$ cat config.mk
export PLATFORM = asap7
export DESIGN_NAME = emu_rom_arbiter
export DESIGN_NICKNAME = d
export VERILOG_FILES = /design/src/rtl/emu_rom_arbiter.sv
export SDC_FILE = /design/constraint.sdc
export NUM_CORES = 1
export LEC_CHECK = 0
export ABC_AREA = 1
export BUFFER_PORTS_ARGS = -buffer_cell BUFx4_ASAP7_75t_R
export CAP_MARGIN = 15
export CORE_UTILIZATION = 30
export CORNER = WC
export CTS_CLUSTER_SIZE = 14
export DETAILED_ROUTE_END_ITERATION = 8
export PLACE_DENSITY_LB_ADDON = 0.05
export REMOVE_ABC_BUFFERS = 1
export SLEW_MARGIN = 25
export SYNTH_ARGS = -nofsm -noshare
export SYNTH_HDL_FRONTEND = slang
export SYNTH_SLANG_ARGS = --single-unit
$ cat constraint.sdc
# times in ps, capacitances in fF
create_clock -name i_clk -period 1520 [get_ports i_clk]
set_input_delay 304 -clock i_clk [delete_from_list [all_inputs] [get_ports i_clk]]
set_output_delay 304 -clock i_clk [all_outputs]
set_load 0.5 [all_outputs]
$ cat src/rtl/emu_rom_arbiter.sv
// ROM-access bridge: round-robin arbitration of CH_NUM core ROM read channels onto one
// variable-latency memory port, with a one-entry last-read cache and a timeout per channel.
module emu_rom_arbiter #(
    parameter int unsigned CH_NUM  = 3,
    parameter int unsigned ADDR_W  = 20,
    parameter int unsigned DATA_W  = 8,
    parameter int unsigned CH_W    = (CH_NUM > 1) ? $clog2(CH_NUM) : 1,
    parameter int unsigned TIMEOUT = 255
) (
    input  logic                     i_clk,
    input  logic                     i_reset_n,
    input  logic [CH_NUM-1:0]        i_ch_req,
    input  logic [CH_NUM*ADDR_W-1:0] i_ch_addr,
    output logic [CH_NUM-1:0]        o_ch_ack,
    output logic [CH_NUM-1:0]        o_ch_err,
    output logic [CH_NUM*DATA_W-1:0] o_ch_rdata,
    input  logic                     i_flush,
    output logic                     o_mem_req,
    output logic [CH_W+ADDR_W-1:0]   o_mem_addr,
    input  logic                     i_mem_ack,
    input  logic [DATA_W-1:0]        i_mem_rdata
);

    localparam int unsigned CNT_W   = (TIMEOUT > 2) ? $clog2(TIMEOUT) : 1;
    localparam int unsigned TO_LAST = (TIMEOUT == 0) ? 0 : TIMEOUT - 1;

    typedef enum logic {
        ST_IDLE,
        ST_ISSUE
    } state_t;

    state_t            state;
    logic [CH_W-1:0]   rr_ptr;
    logic [CH_W-1:0]   cur_ch;
    logic [CNT_W-1:0]  cnt;
    logic [CH_NUM-1:0] cache_vld;
    logic [ADDR_W-1:0] cache_tag  [CH_NUM];
    logic [DATA_W-1:0] cache_data [CH_NUM];
    logic [DATA_W-1:0] rdata_q    [CH_NUM];

    logic [ADDR_W-1:0] ch_addr [CH_NUM];
    logic [CH_W-1:0]   cand;
    logic [CH_W-1:0]   grant;
    logic              grant_vld;
    logic              hit;

    function automatic logic [CH_W-1:0] wrap_inc(input logic [CH_W-1:0] ch);
        return (ch == CH_W'(CH_NUM - 1)) ? '0 : ch + CH_W'(1);
    endfunction

    // Unpack per-channel addresses and pack per-channel read data
    always_comb begin
        for (int c = 0; c < int'(CH_NUM); c++) begin
            ch_addr[c]                     = i_ch_addr[c*ADDR_W +: ADDR_W];
            o_ch_rdata[c*DATA_W +: DATA_W] = rdata_q[c];
        end
    end

    // Round-robin pick: scan downward so the channel closest to rr_ptr wins
    always_comb begin
        cand      = '0;
        grant     = '0;
        grant_vld = 1'b0;
        for (int i = int'(CH_NUM) - 1; i >= 0; i--) begin
            cand = CH_W'((32'(rr_ptr) + 32'(i)) % CH_NUM);
            if (i_ch_req[cand]) begin
                grant     = cand;
                grant_vld = 1'b1;
            end
        end
        hit = grant_vld && cache_vld[grant] && (cache_tag[grant] == ch_addr[grant]);
    end

    always_ff @(posedge i_clk) begin
        if (!i_reset_n) begin
            state      <= ST_IDLE;
            rr_ptr     <= '0;
            cur_ch     <= '0;
            cnt        <= '0;
            cache_vld  <= '0;
            o_ch_ack   <= '0;
            o_ch_err   <= '0;
            o_mem_req  <= 1'b0;
            o_mem_addr <= '0;
            for (int c = 0; c < int'(CH_NUM); c++) begin
                cache_tag[c]  <= '0;
                cache_data[c] <= '0;
                rdata_q[c]    <= '0;
            end
        end else begin
            o_ch_ack <= '0;
            o_ch_err <= '0;
            case (state)
                ST_IDLE: begin
                    if (grant_vld) begin
                        if (hit) begin
                            o_ch_ack[grant] <= 1'b1;
                            rdata_q[grant]  <= cache_data[grant];
                            rr_ptr          <= wrap_inc(grant);
                        end else begin
                            cur_ch     <= grant;
                            o_mem_req  <= 1'b1;
                            o_mem_addr <= {grant, ch_addr[grant]};
                            cnt        <= '0;
                            state      <= ST_ISSUE;
                        end
                    end
                end
                ST_ISSUE: begin
                    // An ack in the expiry cycle takes priority over the timeout
                    if (i_mem_ack) begin
                        o_mem_req          <= 1'b0;
                        o_ch_ack[cur_ch]   <= 1'b1;
                        rdata_q[cur_ch]    <= i_mem_rdata;
                        cache_tag[cur_ch]  <= o_mem_addr[ADDR_W-1:0];
                        cache_data[cur_ch] <= i_mem_rdata;
                        cache_vld[cur_ch]  <= 1'b1;
                        rr_ptr             <= wrap_inc(cur_ch);
                        state              <= ST_IDLE;
                    end else if ((TIMEOUT != 0) && (cnt == CNT_W'(TO_LAST))) begin
                        o_mem_req        <= 1'b0;
                        o_ch_ack[cur_ch] <= 1'b1;
                        o_ch_err[cur_ch] <= 1'b1;
                        rdata_q[cur_ch]  <= '1;
                        state            <= ST_IDLE;
                    end else begin
                        cnt <= cnt + CNT_W'(1);
                    end
                end
                default: state <= ST_IDLE;
            endcase
            // Flush overrides a fill landing on the same edge
            if (i_flush) begin
                cache_vld <= '0;
            end
        end
    end

endmodule

== After elaboration in Yosys (flattened, before gate mapping) ==
Memory sizes are Yosys's and may differ from the RTL's.
Cells that the tools add are included.
Storage, ports and cells
  output and inout port bits: 53
  register bits: 45
  memory bits (writable): 108
  memories kept: 3
  logic and storage cells: 135
  input bits: 75
Operators by class
  magnitude comparators: 8
  reduce and logical (&&, ||, !) cells: 15
  bitwise gates (word level): 6
  add/sub/neg operators: 5
  eq/ne operators: 11
  div/mod/pow operators: 3
  muxes and demuxes: 75
Memories
  cache_tag: depth 3, width 20, read ports 1, clocked after Yosys merged registers in 0, wr ports 3, line 37  | logic [ADDR_W-1:0] cache_tag [CH_NUM];
  cache_data: depth 3, width 8, read ports 1, clocked after Yosys merged registers in 0, wr ports 3, line 38  | logic [DATA_W-1:0] cache_data [CH_NUM];
  rdata_q: depth 3, width 8, read ports 3, clocked after Yosys merged registers in 0, wr ports 3, line 39  | logic [DATA_W-1:0] rdata_q [CH_NUM];
Operators by type and width (number)
  $mod A32 B2 Y32 const B: 2
  $mux W8: 8
  $mux W20: 3
  $bmux W20 S2: 1
  $mux W1: 36
  $mod A2 B2 Y32 const B: 1
  $mux W2: 12
  $reduce_or A8 Y1: 3
  $eq A20 B20 Y1: 1
  $reduce_or A20 Y1: 1
  $pmux W8 S2: 1
  $lt A2 B3 Y1 const B: 5
  $mux W3: 4
  $ne A2 B2 Y1 const B: 6
  $reduce_and A3 Y1: 3
  $add A8 B1 Y8 const B: 1
  $bmux W1 S2: 4
  $eq A8 B8 Y1 const B: 1
  $pmux W3 S2: 1
  $add A2 B1 Y2 const B: 2
  $demux W1 S2: 2
  $eq A2 B2 Y1 const B: 2
  $ge A2 B1 Y1 const B: 2
  $logic_and A1 B1 Y1: 4
  other kinds (14): 17

== Longest topological paths before layout ==
  depth after elaboration: 21
  mapped depth: 23
  mapped depth without buffers: 20

== Worst setup path before layout ==
Ideal clock, no wire load.
  path type: input-to-reg
  start point: input i_ch_req[2]
  end point: register o_mem_addr[19]
  stages on the path: 19
  library setup time: 29.9 ps
  required time: 1490.1 ps
  arrival time: 908.0 ps
  setup slack: 582.2 ps
  cell sequence: NAND3x1 > INVx1 > AO31x2 > AOI21x1 > BUFx2 > BUFx3 > NAND2x1 > OAI21x1 > XNOR2x2 > NAND2x1 > NOR2x1 > NAND2x1 > NOR2x1 > AOI21x1 > NAND2x2 > BUFx6f > INVx8 > NAND2x1 > AOI21x1
On the way
  word-level cells in the longest chain between the ends: 13
  elaborated cells on any way between the ends: 24
Ends and longest elaborated chain
  start, declared: line 12  | input logic [CH_NUM-1:0] i_ch_req,
  $bmux W1 S2: line 66  | if (i_ch_req[cand]) begin
  $mux W1 (not written as such): line 66
  $mux W2 (3 in a row): line 66
  $not A2 Y3 (not written as such): line 71, 103
  $bmux W20 S2: line 71, 103
  $mux W20 (not written as such) (2 in a row): line 71, 103
  $eq A20 B20 Y1: line 71  | hit = grant_vld && cache_vld[grant] && (cache_tag[grant] == ch_addr[grant]);
  $logic_and A1 B1 Y1: line 71
  $not A1 Y1 (no source line)
  $reduce_and A3 Y1 (no source line)
  end signal, assigned: line 103  | o_mem_addr <= {grant, ch_addr[grant]};
  end, declared: line 19  | output logic [CH_W+ADDR_W-1:0] o_mem_addr,
Several ways; a longest one is shown, not always the timed one. The select of a mux whose other input is x is not followed.
A chain may end at the register's enable or synchronous reset.

== Worst setup path after layout ==
  start point: input i_ch_req[2]
  end point: register o_mem_addr[15]
The elaborated chain is that of the path after synthesis.

==> impl_metrics.tcl <==
set metrics [dict create \
    worstSetupPathType "in2reg" \
    initialDrtViolationCount 166 \
    end_kind "flip-flop" \
    crit_chain "BUFx4 -> NAND3x1 -> NAND2x1 -> NOR2x1 -> AOI21x1 -> OAI21x1 -> BUFx3 -> NAND2x1 -> OAI21x1 -> XNOR2x2 -> NAND2x1 -> NOR2x1 -> NAND2x1 -> NOR2x1 -> AOI21x1 -> NAND2x2 -> BUFx6f -> BUFx2 -> NAND2x1 -> AOI21x1" \
    place_ws_ps 329 \
    cts_root_buffer "BUFx8" \
    cp_top_family "simple AND/OR/NAND/NOR gates" \
    cts.repair.resized 0 \
    cpMostUsedCell "NAND2x1" \
    cpMaxStageDelayCell "BUFx3" \
    wl_per_cell_um 2.58 \
    slew_viol_final 0 \
    clk_latency_ps 117 \
    yosysTopAreaCellShare_pct 31.3 \
    grt_max_degree 64 \
    synth_cells 1230 \
    grt_overflow 0 \
    route.m3.wl_um 1710 \
    total_power_uw 329 \
    path_buf_inv 4 \
    cts.clk_slew.worst_paths_ps 21 \
    min_path_type "reg2reg" \
    clock_path_buffers 2 \
    hp-start "rdata_q[2][2]$_SDFFCE_PN0P_" \
    dr.max_layer_used "M6" \
    worst_ep_arrival_time_ps 1175 \
    setup_tns_ps 0 \
    max_freq_mhz 922 \
    port_buffers 127 \
    start_kind "primary input" \
    htree_levels 4 \
    n_antenna_cell 0 \
    final_common_cell "INVx1" \
    start_util_pct 30.6 \
    synth_top_cell_by_area "DFFHQNx1" \
    p_switching_uw 111 \
    critPathLaunch "i_ch_req[2]" \
    mostFrequentLayoutCells "203 x INVx1, 174 x NAND2x1, 151 x DFFHQNx1" \
    power_density_nw_per_um2 2080 \
    finalClockSkew_ps 9.81 \
    grt_pass1_vias 9192 \
    track_usage_pct 7.99 \
    syn2layout_area_growth_pct 12.4 \
    vias_per_cell 6.96 \
    cap_violations 0 \
    drive_gt1_share_pct 23.5 \
    first_pass_iters 4 \
    syn_area_per_cell_um2 0.114 \
    clock-sinks 151 \
    yosys_warnings 1 \
    synthDistinctLibCells 32 \
    gp_congestion 0.533 \
    cts_hold_buf 0 \
    p_int_uw 216 \
    drc 0 \
    grt_pass1_wl_um 5440 \
    synth_seq_area_share_pct 31.3 \
    die_area_um2 560 \
    ir_worst_vdd_v 0.00113 \
    drtAntennaViolNets 0 \
    ys_ff_latch 151 \
    slowest_delay_ps 120 \
    post-route-period-util_pct 71.4 \
    combPwrFrac_pct 32.5 \
    num_rows 79 \
    setup_viol 0 \
    core_um2 461 \
    postCtsSetupBuffers 0 \
    sw_frac_of_total_pct 33.7 \
    cts_buffers 17 \
    fp.dieH_um 23.7 \
    crit_fanout 32 \
    syn_area_um2 141 \
    dp_hpwl_um 2520 \
    fin_ws_ps 435 \
    wl_m2_um 1660 \
    period_needed_ps 1085 \
    outcome "complete, no violations" \
    rsz0062_at_grt "false" \
    cp.required_ps 1611 \
    r2r-start "rr_ptr[1]$_SDFFE_PN0P_" \
    vias 9874 \
    clockPowerShare_pct 36.7 \
    slew_headroom_pct 30.7 \
    hold_viol_final 0 \
    p_leak_uw 1.97 \
    wl_um 3660 \
    yosys-top-cells-area "DFFHQNx1 31%, OAI21x1 11%, NAND2x1 11%" \
    routed-wl-m4_um 206 \
    p_seq_share_pct 30.8 \
    ios 128 \
    layout.nets 1322 \
    die_w_um 23.7 \
    cts_tree "built" \
    worstMarginPinSlew_ps 222 \
]
-- Yosys cell counts (all sizes together) --
master,count
OR3,6
NAND2,176
AOI21,46
AND5,2
OAI21,133
AND4,2
AO32,84
NOR3,7
NAND3,21
AND3,13
AO21,30
INV,208
XNOR2,15
BUF,157
OA21,6
NOR2,82
XOR2,13
AOI22,12
OA211,4
OR2,4
DFFHQN,151
AO31,1
AND2,57
-- final cells by class --
| class | count | area, um2 |
|---|---|---|
| Clock inverter | 12 | 2.08 |
| Timing Repair Buffer | 155 | 16.4 |
| Fill cell | 2354 | 302 |
| Inverter | 208 | 9.29 |
| Tap cell | 158 | 4.61 |
| Clock buffer | 20 | 6.25 |
| Multi-Input combinational cell | 714 | 75.6 |
| Sequential cell | 151 | 44.0 |
-- per-layer routing --
metal  up-vias  track usage, %
M1        3928               -
M3         360            15.5
M2        5508            19.3
M6           0               0
M4          76            2.56
M7           -               0
M5           2            1.61
-- metrics by stage --
stage / util [%] / hold WS, ps / cells / area [um2]
2_1_floorplan: - / 74.5 / 1073 / 129
3_3_place_gp: 32.1 / 77.1 / 1375 / 148
3_5_place_dp: 32.3 / 77.9 / 1382 / 149
4_1_cts: 34.1 / 78.0 / 1414 / 157
5_1_grt: 34.4 / 80.2 / 1418 / 158
6_report: 34.4 / 76.9 / 1418 / 158
-- flip-flops by register name (all words and copies together) (netlist names) --
signal	cells
cache_tag	60
cache_data	24
rdata_q	24
o_mem_addr	22
cnt	8
cache_vld	3
o_ch_ack	3
o_ch_err	3
rr_ptr	2
o_mem_req	1
state	1
-- power groups by stage --
stage | sequential (uW) | combinational [uW] | clock [uW]
floorplan | 104 | 86.8 | 0
finish | 101 | 107 | 121
global placement | 104 | 107 | 0
CTS | 101 | 108 | 123
global route | 102 | 114 | 126
detailed placement | 104 | 108 | 0
-- final timing paths --
kind,endpoint,slack (ps),cells after the start
worst max-delay path,o_mem_addr[15]$_SDFFE_PN0P_,435,20
worst min-delay path,rdata_q[2][2]$_SDFFCE_PN0P_,77,1
worst max register to register,o_mem_addr[15]$_SDFFE_PN0P_,475,20
worst min register to register,rdata_q[2][2]$_SDFFCE_PN0P_,77,1
-- kinds of logic (layout without fill, tap and decap cells) --
group                  after synthesis  in the layout  synth area share [%]
flip-flops                         151            151                  31.3
XOR/XNOR                            28             28                  3.19
buffers and inverters              365            395                  15.0
AND/OR/NAND/NOR                    370            370                  24.7
AO/OA/AOI/OAI                      316            316                  25.8
-- worst reg2reg max path, delay by kind of cell (launching register included) --
family | cells | stage delay, ps
XOR/XNOR | 1 | 70
flip-flops | 1 | 140
AO/OA/AOI/OAI | 5 | 192
buffers and inverters | 4 | 282
AND/OR/NAND/NOR | 10 | 343
Note: power is estimated with default switching activity, not from simulation.
